===== config.mk =====
export PLATFORM = asap7
export DESIGN_NAME = instr_mem_loader
export DESIGN_NICKNAME = d
export VERILOG_FILES = /design/src/rtl/instr_mem_loader.sv
export SDC_FILE = /design/constraint.sdc
export NUM_CORES = 1
export LEC_CHECK = 0
export ABC_AREA = 1
export BUFFER_PORTS_ARGS = -buffer_cell BUFx2_ASAP7_75t_R
export CAP_MARGIN = 30
export CORE_ASPECT_RATIO = 0.6
export CORE_MARGIN = 1.2
export CORE_UTILIZATION = 43
export CORNER = BC
export DETAILED_ROUTE_END_ITERATION = 8
export GPL_TIMING_DRIVEN = 1
export MAX_ROUTING_LAYER = M5
export PLACE_DENSITY = 0.69
export SLEW_MARGIN = 20
export SYNTH_ARGS = -nofsm -noshare
export SYNTH_HDL_FRONTEND = slang
export SYNTH_SLANG_ARGS = --single-unit

===== constraint.sdc =====
# times in ps, capacitances in fF
create_clock -name clk -period 210 [get_ports clk]
set_input_delay 42 -clock clk [delete_from_list [all_inputs] [get_ports clk]]
set_output_delay 42 -clock clk [all_outputs]
set_load 5 [all_outputs]

===== src/rtl/instr_mem_loader.sv =====
`default_nettype none
// ============================================================================
// Module   : instr_mem_loader
// Function : Byte-stream loader. It assembles bytes into little-endian 32-bit
//            words, writes them to the instruction memory and holds the CPU
//            while a load is in progress.
// Options  : LOADER_CHECKSUM_EN adds a trailing XOR checksum byte.
// Revision : 1.0
// ============================================================================
module instr_mem_loader #(
    parameter logic [31:0] BASE_ADDR = 32'h0000_0000,
    parameter int          MAX_WORDS = 256,
    parameter int          CNT_W     = 16
) (
    input  logic             clk,
    input  logic             rst_n,
    input  logic             start,
    input  logic [7:0]       byte_in,
    input  logic             byte_valid,
    output logic             byte_ready,
    output logic             wr_en,
    output logic [31:0]      wr_addr,
    output logic [31:0]      wr_data,
    output logic             cpu_hold,
    output logic             done,
    output logic             err,
    output logic [CNT_W-1:0] word_count
);

    localparam logic [2:0] c_st_idle   = 3'd0;
    localparam logic [2:0] c_st_len_hi = 3'd1;
    localparam logic [2:0] c_st_len_lo = 3'd2;
    localparam logic [2:0] c_st_data   = 3'd3;
    localparam logic [2:0] c_st_write  = 3'd4;
    localparam logic [2:0] c_st_done   = 3'd5;
    localparam logic [2:0] c_st_csum   = 3'd6;

    localparam logic [CNT_W-1:0] c_max_words = CNT_W'(MAX_WORDS);

    logic [2:0]       r_state;
    logic [2:0]       w_state_nxt;
    logic [CNT_W-1:0] r_len;
    logic [1:0]       r_idx;
    logic [31:0]      r_word;
    logic [31:0]      r_wr_addr;
    logic [31:0]      r_wr_data;
    logic             r_err;
    logic [CNT_W-1:0] r_word_count;

    logic             w_accept;
    logic             w_start_ok;
    logic [CNT_W-1:0] w_len_new;
    logic [CNT_W-1:0] w_cnt_inc;
    logic             w_last;

    assign w_accept   = byte_valid & byte_ready;
    assign w_start_ok = start & ((r_state == c_st_idle) | (r_state == c_st_done));
    assign w_len_new  = CNT_W'({r_len[15:8], byte_in});
    assign w_cnt_inc  = r_word_count + CNT_W'(1);
    assign w_last     = (w_cnt_inc == r_len);

    assign wr_addr    = r_wr_addr;
    assign wr_data    = r_wr_data;
    assign err        = r_err;
    assign word_count = r_word_count;

    always_ff @(posedge clk) begin
        if (!rst_n) begin
            r_state <= c_st_idle;
        end else begin
            r_state <= w_state_nxt;
        end
    end

    always_comb begin
        w_state_nxt = r_state;
        byte_ready  = 1'b0;
        cpu_hold    = 1'b0;
        wr_en       = 1'b0;
        done        = 1'b0;
        case (r_state)
            c_st_idle: begin
                if (start) w_state_nxt = c_st_len_hi;
            end
            c_st_len_hi: begin
                byte_ready = 1'b1;
                cpu_hold   = 1'b1;
                if (w_accept) w_state_nxt = c_st_len_lo;
            end
            c_st_len_lo: begin
                byte_ready = 1'b1;
                cpu_hold   = 1'b1;
                if (w_accept) begin
                    if ((w_len_new == '0) || (w_len_new > c_max_words)) w_state_nxt = c_st_done;
                    else                                                  w_state_nxt = c_st_data;
                end
            end
            c_st_data: begin
                byte_ready = 1'b1;
                cpu_hold   = 1'b1;
                if (w_accept && (r_idx == 2'd3)) w_state_nxt = c_st_write;
            end
            c_st_write: begin
                cpu_hold = 1'b1;
                wr_en    = 1'b1;
`ifdef LOADER_CHECKSUM_EN
                w_state_nxt = w_last ? c_st_csum : c_st_data;
`else
                w_state_nxt = w_last ? c_st_done : c_st_data;
`endif
            end
`ifdef LOADER_CHECKSUM_EN
            c_st_csum: begin
                byte_ready = 1'b1;
                cpu_hold   = 1'b1;
                if (w_accept) w_state_nxt = c_st_done;
            end
`endif
            c_st_done: begin
                done = 1'b1;
                if (start) w_state_nxt = c_st_len_hi;
            end
            default: w_state_nxt = c_st_idle;
        endcase
    end

`ifdef LOADER_CHECKSUM_EN
    logic [7:0] r_csum;
`endif

    always_ff @(posedge clk) begin
        if (!rst_n) begin
            r_len        <= '0;
            r_idx        <= '0;
            r_word       <= '0;
            r_wr_addr    <= '0;
            r_wr_data    <= '0;
            r_err        <= 1'b0;
            r_word_count <= '0;
`ifdef LOADER_CHECKSUM_EN
            r_csum       <= '0;
`endif
        end else begin
            if (w_start_ok) begin
                r_err        <= 1'b0;
                r_word_count <= '0;
                r_idx        <= '0;
`ifdef LOADER_CHECKSUM_EN
                r_csum       <= '0;
`endif
            end
            case (r_state)
                c_st_len_hi: if (w_accept) r_len <= CNT_W'({byte_in, 8'h00});
                c_st_len_lo: begin
                    if (w_accept) begin
                        r_len <= w_len_new;
                        if (w_len_new > c_max_words) r_err <= 1'b1;
                    end
                end
                c_st_data: begin
                    if (w_accept) begin
                        r_word[{r_idx, 3'b000} +: 8] <= byte_in;
                        r_idx <= r_idx + 2'd1;
`ifdef LOADER_CHECKSUM_EN
                        r_csum <= r_csum ^ byte_in;
`endif
                        // Latch the write port one cycle early so it is stable throughout WRITE.
                        if (r_idx == 2'd3) begin
                            r_wr_data <= {byte_in, r_word[23:0]};
                            r_wr_addr <= BASE_ADDR + (32'(r_word_count) << 2);
                        end
                    end
                end
                c_st_write: r_word_count <= w_cnt_inc;
`ifdef LOADER_CHECKSUM_EN
                c_st_csum: if (w_accept && (byte_in != r_csum)) r_err <= 1'b1;
`endif
                default: ;
            endcase
        end
    end

endmodule
`default_nettype wire

# Yosys cells after proc, flatten, opt, wreduce, memory -nomap -nowiden

Index checks and enable logic that the tools add are counted.

Register bits: 118
Input port bits: 12
Output and inout bits: 85
Word-level logic and storage cells: 68

$add $sub $neg: 3
Order comparisons: 1
Equal/unequal tests: 11
Shift operators: 2
Mux-type cells: 24
Bitwise gates (word level): 4
Reductions and logical operators: 14

Operators by type and width:

| cell                   | number |
|---|---|
| $mux 16                | 3 |
| $bwmux 32              | 1 |
| $pmux 16 s2            | 1 |
| $shift 8x7->32 const A | 1 |
| $shiftx 8x7->32        | 1 |
| $mux 3                 | 6 |
| $add 16x1->16 const B  | 1 |
| $eq 16x16->1           | 1 |
| $gt 16x9->1 const B    | 1 |
| $logic_not 16->1       | 1 |
| $pmux 3 s5             | 1 |
| $reduce_and 3->1       | 3 |
| $mux 1                 | 8 |
| $mux 8                 | 1 |
| $neg 5->7              | 1 |
| $eq 3x2->1 const B     | 2 |
| $eq 3x3->1 const B     | 2 |
| $mux 2                 | 3 |
| $ne 2x2->1 const B     | 3 |
| $reduce_and 4->1       | 1 |
| $reduce_bool 2->1      | 2 |
| $reduce_or 4->1        | 1 |
| $eq 3x1->1 const B     | 1 |
| $logic_not 3->1        | 1 |
| 11 further kinds       | 12 |

# Logic depth before layout (Yosys ltp)

Gate-level depths: netlist of the first run.

Depth in word-level cells: 7
Mapped depth: 13
Depth with buffers taken out: 12

# Least setup slack after synthesis of the first run

OpenSTA, ideal clock, no wires.

Path kind: register to register
Start point: register r_word_count[4], in the netlist word_count[4]
End point: register r_state[1]
Setup time: 15.2 ps
Arrival: 219.5 ps
Data required time: 194.8 ps
Slack: -24.7 ps
Cell stages (with the launch flop): 12
Buffers on the path: 0
Clock period less this slack: 234.7 ps
Cells stage by stage: DFFHQNx1 NOR2x1 NAND2x2 INVx2 NAND2x1 NOR2x1 XOR2x2 XOR2x2 NOR2x1 INVx1 OAI21x1 AOI21x1

Longest elaborated chain between the ends: 4

RTL lines:

| item                   | line | source |
|---|---|---|
| start, declared        | 48   | `logic [CNT_W-1:0] r_word_count;` |
| start signal, assigned | 174  | `c_st_write: r_word_count <= w_cnt_inc;` |
| $add 16x1->16          | 59   | `assign w_cnt_inc = r_word_count + CNT_W'(1);` |
| $eq 16x16->1           | 60   | `assign w_last = (w_cnt_inc == r_len);` |
| $mux 3                 | 109  | `w_state_nxt = w_last ? c_st_done : c_st_data;` |
| $pmux 3 s5             | 81   | `case (r_state)` |
| end signal, assigned   | 69   | `r_state <= c_st_idle;` |
| end signal, assigned   | 71   | `r_state <= w_state_nxt;` |
| end, declared          | 40   | `logic [2:0] r_state;` |

Every way passes these cells.
A chain may end at the register's enable or synchronous reset.

# Worst setup path in the final report of the first run

Start point: register r_state[0]
End point: output port cpu_hold

Longest elaborated chain between the ends: 3
Elaborated cells on any way between the ends: 6
Those cells by class: eq/ne: 4; mux: 1; reduce/logical: 1

RTL lines:

| item                                     | line | source |
|---|---|---|
| $eq 3x1->1, or another cell as far along | 81   |  |
| $reduce_or 4->1 (no line) (*)            | -    |  |
| $mux 1 (*)                               | 81   |  |
| end, declared                            | 24   | `output logic cpu_hold,` |

Every way passes the cells marked *; elsewhere a longest branch is shown, timed or not.

==> results.py, run 1 <==
metrics = {
    "outcome": {
        "status": "finished with violations",
        "violations": "negative setup slack",
    },
    "setup_path": {
        "crit_required_ps": 168,
        "crit_path_max_incr_delay_ps": 57,
        "ff2ff_setup_slack_ps": -16,
        "worstSetupPathType": "reg2out",
        "endpoint_kind": "output pin",
        "critical_path.slowest_cell": "DFFHQNx2",
        "crit_arrival_ps": 188,
        "crit_path_max_fanout": 5,
        "start_kind": "flop",
        "path_cells": "NAND2x2 > BUFx6f > INVx3 > AO21x2 > AOI21x1 > BUFx3",
    },
    "power_and_ir_drop": {
        "p_sw_share_pct": 36.5,
        "p_clk_share_pct": 18.6,
        "pwr-share-seq_pct": 40.6,
        "power_uw": 2300,
        "peakVddDrop_v": 0.00769,
        "cellPowerDensity_mw_per_mm2": 23000,
        "switchingPower_uw": 838,
        "cellLeakagePower_uw": 0.0718,
        "p_int_uw": 1460,
        "combPwrFrac_pct": 40.8,
    },
    "cts": {
        "cts_tree": "built",
        "clockBufferDepth": 2,
        "cts.htree.levels": 3,
        "cts-root-buf": "BUFx4",
        "clk_pin_slew_ps": 24,
        "cts_buffers": 9,
        "clk_latency_ps": 53,
        "hold_buffers": 0,
        "cts_sinks": 110,
    },
    "finish": {
        "layout-drive-gt1-share_pct": 43.1,
        "antenna_cells": 0,
        "syn2layout_area_growth_pct": 20.2,
        "layout_common_cells": "125 x INVx1, 107 x DFFHQNx1, 95 x NAND2x1",
        "final_common_cell": "INVx1",
        "final_nets": 836,
    },
    "route": {
        "m4_length_um": 221,
        "route.m3.wl_um": 785,
        "num_vias": 6241,
        "drt_iter0_drc": 166,
        "wl_um": 1860,
        "via_per_inst": 6.88,
        "drc_errors": 0,
        "first_pass_iters": 4,
        "final_antenna_net_count": 0,
        "drt-wirelength-per-cell_um": 2.05,
        "m2_length_um": 806,
    },
    "logic_synthesis": {
        "synth_seq_area_share_pct": 38.6,
        "synth_cell_types": 31,
        "ys.warnings.count": 1,
        "syn-cell-area_um2": 83.0,
        "synth-seq-cells": 110,
        "async_reset_ff_share_pct": 0,
        "synth_flop_cell": "DFFHQNx1",
        "syn_avg_cell_area_um2": 0.123,
        "yosys-top-cells-area": "DFFHQNx1 39%, OA211x2 13%, NAND2x1 10%",
        "synth.top_cell.area_share_pct": 38.6,
        "synth_top_cell_by_area": "DFFHQNx1",
        "synth_cells": 677,
    },
    "sta": {
        "setup_slack_ps": -20.0,
        "setup_violations": 72,
        "fmax_mhz": 4350,
        "finalMaxSlewViolations": 0,
        "fin_hold_ws_ps": 19.1,
        "rsz0062_at_grt": "yes",
        "fin_setup_tns_ps": -664,
        "tightestPinTransition_ps": 82.4,
        "min_period_over_period_pct": 110,
        "skew_ps": 5.19,
        "relSlewSlack_pct": 74.2,
        "min_period_ps": 230,
        "hold_violations": 0,
    },
    "global_routing": {
        "grt_start_max_net_pins": 29,
        "grt_first_pass_wirelength_um": 2830,
        "grt_pass1_vias": 5669,
        "grt.total_usage_pct": 10.6,
        "grt_overflow": 0,
    },
    "die": {
        "initial_utilization_pct": 44.1,
        "die_area_um2": 268,
        "core_area_um2": 188,
        "io_pins": 97,
        "die_x_um": 20.3,
        "fp-row-count": 39,
        "die_y_um": 13.2,
    },
    "placed_design": {
        "dpl.hpwl_um": 1360,
        "globalplace.congestion": 0.635,
        "portBuffers": 80,
    },
    "hold_path": {
        "worstHoldPathType": "in2reg",
    },
    "run": {
        "cap_violations": 0,
    },
}
cells in the mapped netlist (5+ instances only):
| master | instances |
|---|---|
| NOR2x1 | 35 |
| XOR2x2 | 17 |
| AND2x2 | 21 |
| BUFx3 | 9 |
| NAND3x1 | 7 |
| INVx1 | 130 |
| AOI21x1 | 15 |
| NOR3x1 | 8 |
| OA211x2 | 92 |
| DFFHQNx1 | 110 |
| OR4x1 | 5 |
| NOR2x2 | 6 |
| NAND2x2 | 8 |
| AND3x1 | 8 |
| OAI21x1 | 10 |
| AO32x1 | 15 |
| NAND2x1 | 98 |
| INVx2 | 6 |
| AO21x1 | 23 |
| BUFx2 | 39 |
critical path: cells and delay by family (launching register included):
family	cells	cell delay (ps)
flops	1	57
buf+inv	3	36
compound gates	2	29
simple gates	1	14
through the flow:
step | cell area (µm²) | cells | util, % | setup slack, ps
after floorplan | 83.8 | 692 | - | -20.1
after global placement | 93.9 | 861 | 49.9 | -13.1
after detailed placement | 93.9 | 861 | 49.9 | -17.7
after CTS | 97.4 | 887 | 51.8 | -22.8
after global routing | 99.8 | 907 | 53.0 | -26.5
final | 99.8 | 907 | 53.0 | -20.0
metal layers:
metal | share of wire [%] | up-vias | GRT usage (%)
M2 | 43 | 3327 | 21.1
M1 | - | 2438 | -
M5 | 2.6 | 0 | 1.78
M4 | 12 | 64 | 2.70
M7 | 0 | - | -
M6 | 0 | 0 | -
M3 | 42 | 412 | 14.3
state kept, by name, indices dropped and copies added, names as in the netlist:
register	count
r_len	16
wr_data	32
err	1
r_word	24
r_idx	2
r_state	3
wr_addr	16
word_count	16
path summary, 6_finish.rpt:
kind                       to        from  cells past startpoint
hold / removal    wr_data[30]  byte_in[6]                      2
hold reg to reg    wr_data[5]   r_word[5]                      2
setup reg to reg   r_word[12]  r_state[1]                     10
setup / recovery     cpu_hold  r_state[0]                      6
logic make-up (layout without fill, tap and decap cells):
| family | after synthesis | count (layout) | synth area share, % |
|---|---|---|---|
| xor+xnor | 21 | 21 | 4.11 |
| flops | 110 | 110 | 38.6 |
| other cells | 1 | 16 | 0.0527 |
| buf+inv | 187 | 324 | 12.1 |
| simple gates | 200 | 200 | 23.6 |
| compound gates | 158 | 158 | 21.5 |
final cells by class:
| type | instances | area, µm² |
|---|---|---|
| Clock inverter | 5 | 0.714 |
| Tie cell | 16 | 0.700 |
| Timing Repair Buffer | 172 | 15.3 |
| Fill cell | 1023 | 88.4 |
| Inverter | 136 | 6.15 |
| Sequential cell | 110 | 32.1 |
| Multi-Input combinational cell | 379 | 41.4 |
| Tap cell | 78 | 2.27 |
| Clock buffer | 11 | 1.11 |
repair_timing:
action | 4_1_cts | 5_1_grt
setup buffers | 9 | 12
endpoints found under the hold margin | 0 | 0
setup endpoints to repair | 34 | 83
cloned | 1 | 8
resized for setup | 19 | 22
pin swaps | 9 | 11
power by group through the flow:
stage / clock network [µW] / logic [µW] / registers [µW]
6_report: 427 / 936 / 933
2_1_floorplan: 0 / 703 / 948
4_1_cts: 430 / 905 / 930
3_3_place_gp: 0 / 804 / 964
5_1_grt: 456 / 971 / 936
3_5_place_dp: 0 / 813 / 964
Power figures use the tool's default switching activity.
==> run 2, diff against run 1 <==
- ABC_AREA: 1 -> 0
- CAP_MARGIN: 30 -> 40
==> run 2 against run 1 <==
Compared with the run above:
- the run still ends with negative setup slack unresolved
- sequential share of layout area increased by 0.65 points
- register-to-register slack worse by 2 ps
- synthesized cell count down 4.9%
- non-clock buffer count up 1
- clock power increased by 36%
- count of clock-buffer cells in the layout is 1 higher
- critical path type unchanged
- highest routed layer unchanged
==> results.py, run 2 <==
metrics = {
    "sta": {
        "skew_ps": 3.89,
        "rsz0062_at_grt": "yes",
        "min_period_over_period_pct": 109,
        "hold_violations": 0,
        "relSlewSlack_pct": 67.4,
        "tightestPinTransition_ps": 104,
        "min_period_ps": 228,
        "finalMaxSlewViolations": 0,
        "setup_slack_ps": -18.2,
        "setup_violations": 60,
        "fmax_mhz": 4380,
    },
    "setup_path": {
        "crit_arrival_ps": 186,
        "start_kind": "flop",
        "crit_path_max_fanout": 3,
        "worstSetupPathType": "reg2out",
        "endpoint_kind": "output pin",
        "crit_required_ps": 168,
    },
    "die": {
        "fp-row-count": 38,
        "die_area_um2": 260,
        "core_area_um2": 180,
        "die_y_um": 13.0,
        "initial_utilization_pct": 44.6,
        "die_x_um": 20.0,
        "io_pins": 97,
    },
    "route": {
        "m2_length_um": 829,
        "num_vias": 6136,
        "wl_um": 1860,
        "m4_length_um": 208,
        "route.m3.wl_um": 760,
        "drt-wirelength-per-cell_um": 2.15,
        "drc_errors": 0,
        "drt_iter0_drc": 182,
        "via_per_inst": 7.09,
        "final_antenna_net_count": 0,
        "first_pass_iters": 4,
    },
    "cts": {
        "clk_pin_slew_ps": 26,
        "hold_buffers": 0,
        "cts_buffers": 9,
        "cts_tree": "built",
        "cts.htree.levels": 3,
        "clockBufferDepth": 2,
        "cts-root-buf": "BUFx4",
        "cts_sinks": 110,
        "clk_latency_ps": 52,
    },
    "logic_synthesis": {
        "syn_avg_cell_area_um2": 0.125,
        "synth_flop_cell": "DFFHQNx1",
        "synth.top_cell.area_share_pct": 39.9,
        "synth_comb_area_leader": "compound AO/OA/AOI/OAI gates",
        "synth-simple-area-share_pct": 21.0,
        "synth_seq_area_share_pct": 39.9,
        "yosys-top-cells-area": "DFFHQNx1 40%, OA211x2 12%, NAND2x1 7.4%",
        "yosys-top-cells-count": "110 x DFFHQNx1, 103 x INVx1, 81 x OA211x2",
        "async_reset_ff_share_pct": 0,
        "synth_cells": 644,
        "synth-seq-cells": 110,
        "synth_top_cell_by_area": "DFFHQNx1",
        "synthAdderAreaFrac_pct": 0,
        "synth_xor_area_share_pct": 5.06,
        "syn-cell-area_um2": 80.3,
        "ys.warnings.count": 1,
        "synth_cell_types": 40,
        "synth_compound_area_share_pct": 22.2,
        "synth_most_common_cell": "DFFHQNx1",
    },
    "finish": {
        "final_common_cell": "DFFHQNx1",
        "largest_register_ffs": 32,
        "syn2layout_area_growth_pct": 21.7,
        "antenna_cells": 0,
        "final_nets": 797,
        "fin_cells": 866,
        "layout-drive-gt1-share_pct": 46.6,
        "layout_common_cells": "108 x DFFHQNx1, 100 x INVx1, 81 x OA211x2",
        "utilization_pct": 54.3,
    },
    "placed_design": {
        "pre_cts_slack_ps": -17.0,
        "dp_cells": 818,
        "portBuffers": 80,
        "globalplace.congestion": 0.623,
        "dpl.hpwl_um": 1320,
    },
    "hold_path": {
        "worstHoldPathType": "in2reg",
    },
    "global_routing": {
        "grt_first_pass_wirelength_um": 2820,
        "grt_overflow": 0,
        "grt.total_usage_pct": 10.9,
        "grt_pass1_vias": 5548,
        "grt_start_max_net_pins": 66,
    },
    "power_and_ir_drop": {
        "cellLeakagePower_uw": 0.0751,
        "peakVddDrop_v": 0.00554,
        "power_uw": 2240,
        "cellPowerDensity_mw_per_mm2": 22900,
    },
    "outcome": {
        "status": "finished with violations",
        "violations": "negative setup slack",
    },
    "run": {
        "cap_violations": 0,
    },
}
==> run 2: changes by cell type in the layout (fill, tap and decap cells not counted), moves of 12 or more <==
| cell | before | now |
|---|---|---|
| INVx1 | 125 | 100 |
| NAND2x1 | 95 | 66 |
| AO21x1 | 22 | 39 |
| NOR2x1 | 35 | 22 |
| OA21x2 | 1 | 19 |
| XNOR2x2 | 1 | 13 |
==> run 2: final timing paths <==
| check | slack, ps | depth (start not counted) | from | end |
|---|---|---|---|---|
| worst max-delay path | -18 | 6 | r_state[1] | cpu_hold |
| worst min-delay path | 25 | 3 | byte_in[1] | wr_data[25] |
| worst max register to register | -17 | 9 | r_state[2] | r_word[8] |
| worst min register to register | 51 | 2 | r_word[1] | wr_data[1] |
==> run 2: worst max-delay path, cell delays in order, from the launching register on <==
cell and delay, ps:
DFFHQNx2 49, BUFx6f 17, AND2x4 15, NAND2x2 10
INVx2 9, OR2x2 18, BUFx6f 14
==> run 2: cell families (layout without fill, tap and decap cells) <==
logic type / Yosys count / in the layout
compound gates: 162 / 162
buf+inv: 163 / 292
flops: 110 / 110
xor+xnor: 25 / 25
other cells: 1 / 16
simple gates: 183 / 185
==> run 2: final cells by class <==
cell class | instances | area (µm²)
multi-input cells | 372 | 39.8
tie cells | 16 | 0.700
clock inverters | 4 | 0.671
clock buffers | 12 | 2.03
inverters | 103 | 4.55
well taps | 76 | 2.22
fillers | 948 | 82.3
repair buffers | 173 | 15.7
flip-flops and latches | 110 | 32.1
==> run 2: layer usage <==
metal  global-route usage [%]  part of all wire (%)
M2                       22.2                    45
M3                       14.0                    41
M4                       2.94                    11
M5                       2.06                   3.2
M6                          -                     0
M7                          -                     0
==> run 2: per-stage QoR <==
stage / TNS [ps] / hold WS [ps] / cell area, µm²
after floorplan: -30.6 / 50.6 / 81.4
after global placement: -32.6 / 51.8 / 90.2
after detailed placement: -45.7 / 52.0 / 90.2
after CTS: -69.9 / 24.9 / 95.3
after global routing: -729 / 23.5 / 97.8
final: -467 / 25.3 / 97.8
==> run 2: power breakdown <==
group / internal (µW) / switching (µW) / leakage, µW
clock: 281 / 300 / 0.00220
sequential: 840 / 25.1 / 0.0182
combinational: 401 / 393 / 0.0546
==> run 2: timing repair <==
action / in CTS / in global routing
gates cloned: 0 / 7
setup buffers: 14 / 11
resized for setup: 31 / 18
pin swaps: 9 / 12
setup endpoints to repair: 10 / 63
==> run 3, diff against run 2 <==
- CORE_MARGIN: 1.2 -> unset
==> run 3 against run 2 <==
Compared with the run above:
- the run still ends with negative setup slack unresolved
- fmax increased by 1.4%
- worst setup slack improved by 3.1 ps
- global-route usage increased by 0.27 points
- non-clock buffer count decreased by 11
- first-iteration DRC count decreased by 2.2%
- register-to-register slack improved by 2 ps
- critical path type is now reg2reg
- largest power group unchanged
- highest routed layer unchanged
==> results.py, run 3 (synthesized netlist as in run 2, its figures left out) <==
metrics = {
    "placed_design": {
        "globalplace.congestion": 0.630,
        "portBuffers": 80,
        "dpl.hpwl_um": 1320,
        "pre_cts_slack_ps": -17.4,
        "placement.cell_area_um2": 90.3,
    },
    "sta": {
        "fin_hold_ws_ps": 19.7,
        "tightestPinTransition_ps": 95.5,
        "hold_violations": 0,
        "setup_slack_ps": -15.1,
        "skew_ps": 4.59,
        "min_period_over_period_pct": 107,
        "relSlewSlack_pct": 70.1,
        "finalMaxSlewViolations": 0,
        "setup_violations": 9,
        "rsz0062_at_grt": "yes",
        "fmax_mhz": 4440,
        "min_period_ps": 225,
    },
    "route": {
        "drt_iter0_drc": 178,
        "via_per_inst": 7.09,
        "wl_um": 1800,
        "drt-wirelength-per-cell_um": 2.11,
        "drc_errors": 0,
        "final_antenna_net_count": 0,
        "num_vias": 6058,
        "first_pass_iters": 4,
    },
    "die": {
        "io_pins": 97,
        "die_area_um2": 247,
        "core_area_um2": 181,
        "fp-row-count": 38,
        "initial_utilization_pct": 44.5,
        "die_y_um": 12.6,
        "die_x_um": 19.6,
    },
    "finish": {
        "antenna_cells": 0,
        "final_common_cell": "DFFHQNx1",
        "largest_register_ffs": 32,
        "syn2layout_area_growth_pct": 20.3,
        "layout-drive-gt1-share_pct": 46.0,
        "utilization_pct": 53.5,
        "final_nets": 786,
        "layout_common_cells": "109 x DFFHQNx1, 99 x INVx1, 81 x OA211x2",
        "fin_area_um2": 96.7,
    },
    "global_routing": {
        "grt.total_usage_pct": 11.2,
        "grt_pass1_vias": 5554,
        "grt_overflow": 0,
        "grt_first_pass_wirelength_um": 2750,
        "grt_start_max_net_pins": 65,
    },
    "setup_path": {
        "crit_path_max_fanout": 7,
        "path_cells": "OR5x2 > OR5x2 > XNOR2x1 > OR4x1 > AO21x2 > OAI22x1",
        "crit_required_ps": 251,
        "critical_path.slowest_cell": "OR5x2",
        "start_kind": "flop",
        "crit_arrival_ps": 266,
        "worstSetupPathType": "reg2reg",
        "crit_path_max_incr_delay_ps": 49,
        "endpoint_kind": "flop",
        "crit_top_cell": "OR5x2",
    },
    "hold_path": {
        "worstHoldPathType": "in2reg",
    },
    "cts": {
        "cts_tree": "built",
        "clk_latency_ps": 54,
        "cts_sinks": 110,
        "cts.htree.levels": 3,
        "clk_pin_slew_ps": 24,
        "hold_buffers": 0,
        "clockBufferDepth": 2,
        "cts-root-buf": "BUFx4",
        "cts_buffers": 9,
    },
    "outcome": {
        "violations": "negative setup slack",
        "status": "finished with violations",
    },
    "power_and_ir_drop": {
        "power_uw": 2130,
        "cellPowerDensity_mw_per_mm2": 22000,
        "peakVddDrop_v": 0.00636,
        "cellLeakagePower_uw": 0.0742,
    },
    "run": {
        "cap_violations": 0,
    },
}
## run 3: changes by cell type in the layout (fill, tap and decap cells not counted), sizes merged
cell | previous run | this run
BUF | 185 | 173
INV | 106 | 107
## run 3: layout make-up
cell class | instances | area, µm²
Inverter | 103 | 4.59
Fill cell | 946 | 83.9
Tap cell | 76 | 2.22
Timing Repair Buffer | 162 | 15.2
Clock inverter | 5 | 0.773
Sequential cell | 110 | 32.1
Clock buffer | 11 | 1.47
Tie cell | 16 | 0.700
Multi-Input combinational cell | 372 | 39.7
## run 3: final timing paths
kind | start | to | slack [ps] | cells past startpoint
min reg2reg | r_word[0] | wr_data[0] | 50 | 2
max reg2reg | word_count[4] | r_state[2] | -15 | 6
min | byte_valid | err | 20 | 3
max | word_count[4] | r_state[2] | -15 | 6
## run 3: through the flow
step	cells	setup TNS, ps
3_5_place_dp	819	-36.1
4_1_cts	843	-62.6
3_3_place_gp	819	-22.7
6_report	855	-71.0
2_1_floorplan	659	-30.6
5_1_grt	855	-156
## run 3: timing repair
item | in CTS | in global routing
endpoints found under the setup margin | 7 | 67
gates resized for setup | 19 | 32
pin swaps | 7 | 14
setup buffers | 8 | 6
cloned | 0 | 6
## run 3: metal layers
| layer | part of all wire [%] | wire, µm | GRT usage (%) | up-vias |
|---|---|---|---|---|
| M7 | 0 | 0 | - | - |
| M6 | 0 | 0 | - | 0 |
| M5 | 2.7 | 49 | 2.09 | 0 |
| M4 | 11 | 206 | 2.62 | 76 |
| M3 | 42 | 752 | 14.7 | 423 |
| M2 | 44 | 796 | 22.8 | 3198 |
| M1 | - | - | - | 2361 |
## run 3: power by group
| part | internal, µW | total (µW) | leakage, µW | switching [µW] |
|---|---|---|---|---|
| clock network | 201 | 497 | 0.00169 | 295 |
| logic | 383 | 768 | 0.0543 | 385 |
| registers | 839 | 863 | 0.0182 | 24.4 |
| total | 1420 | 2130 | 0.0742 | 705 |
## run 3: worst max-delay path, delay by kind of cell (launching register included)
| family | cells | cell delay [ps] |
|---|---|---|
| and+or+nand+nor | 3 | 117 |
| xor gates and xnor gates | 1 | 17 |
| AOI/OAI and AO/OA | 2 | 33 |
| DFF | 1 | 48 |
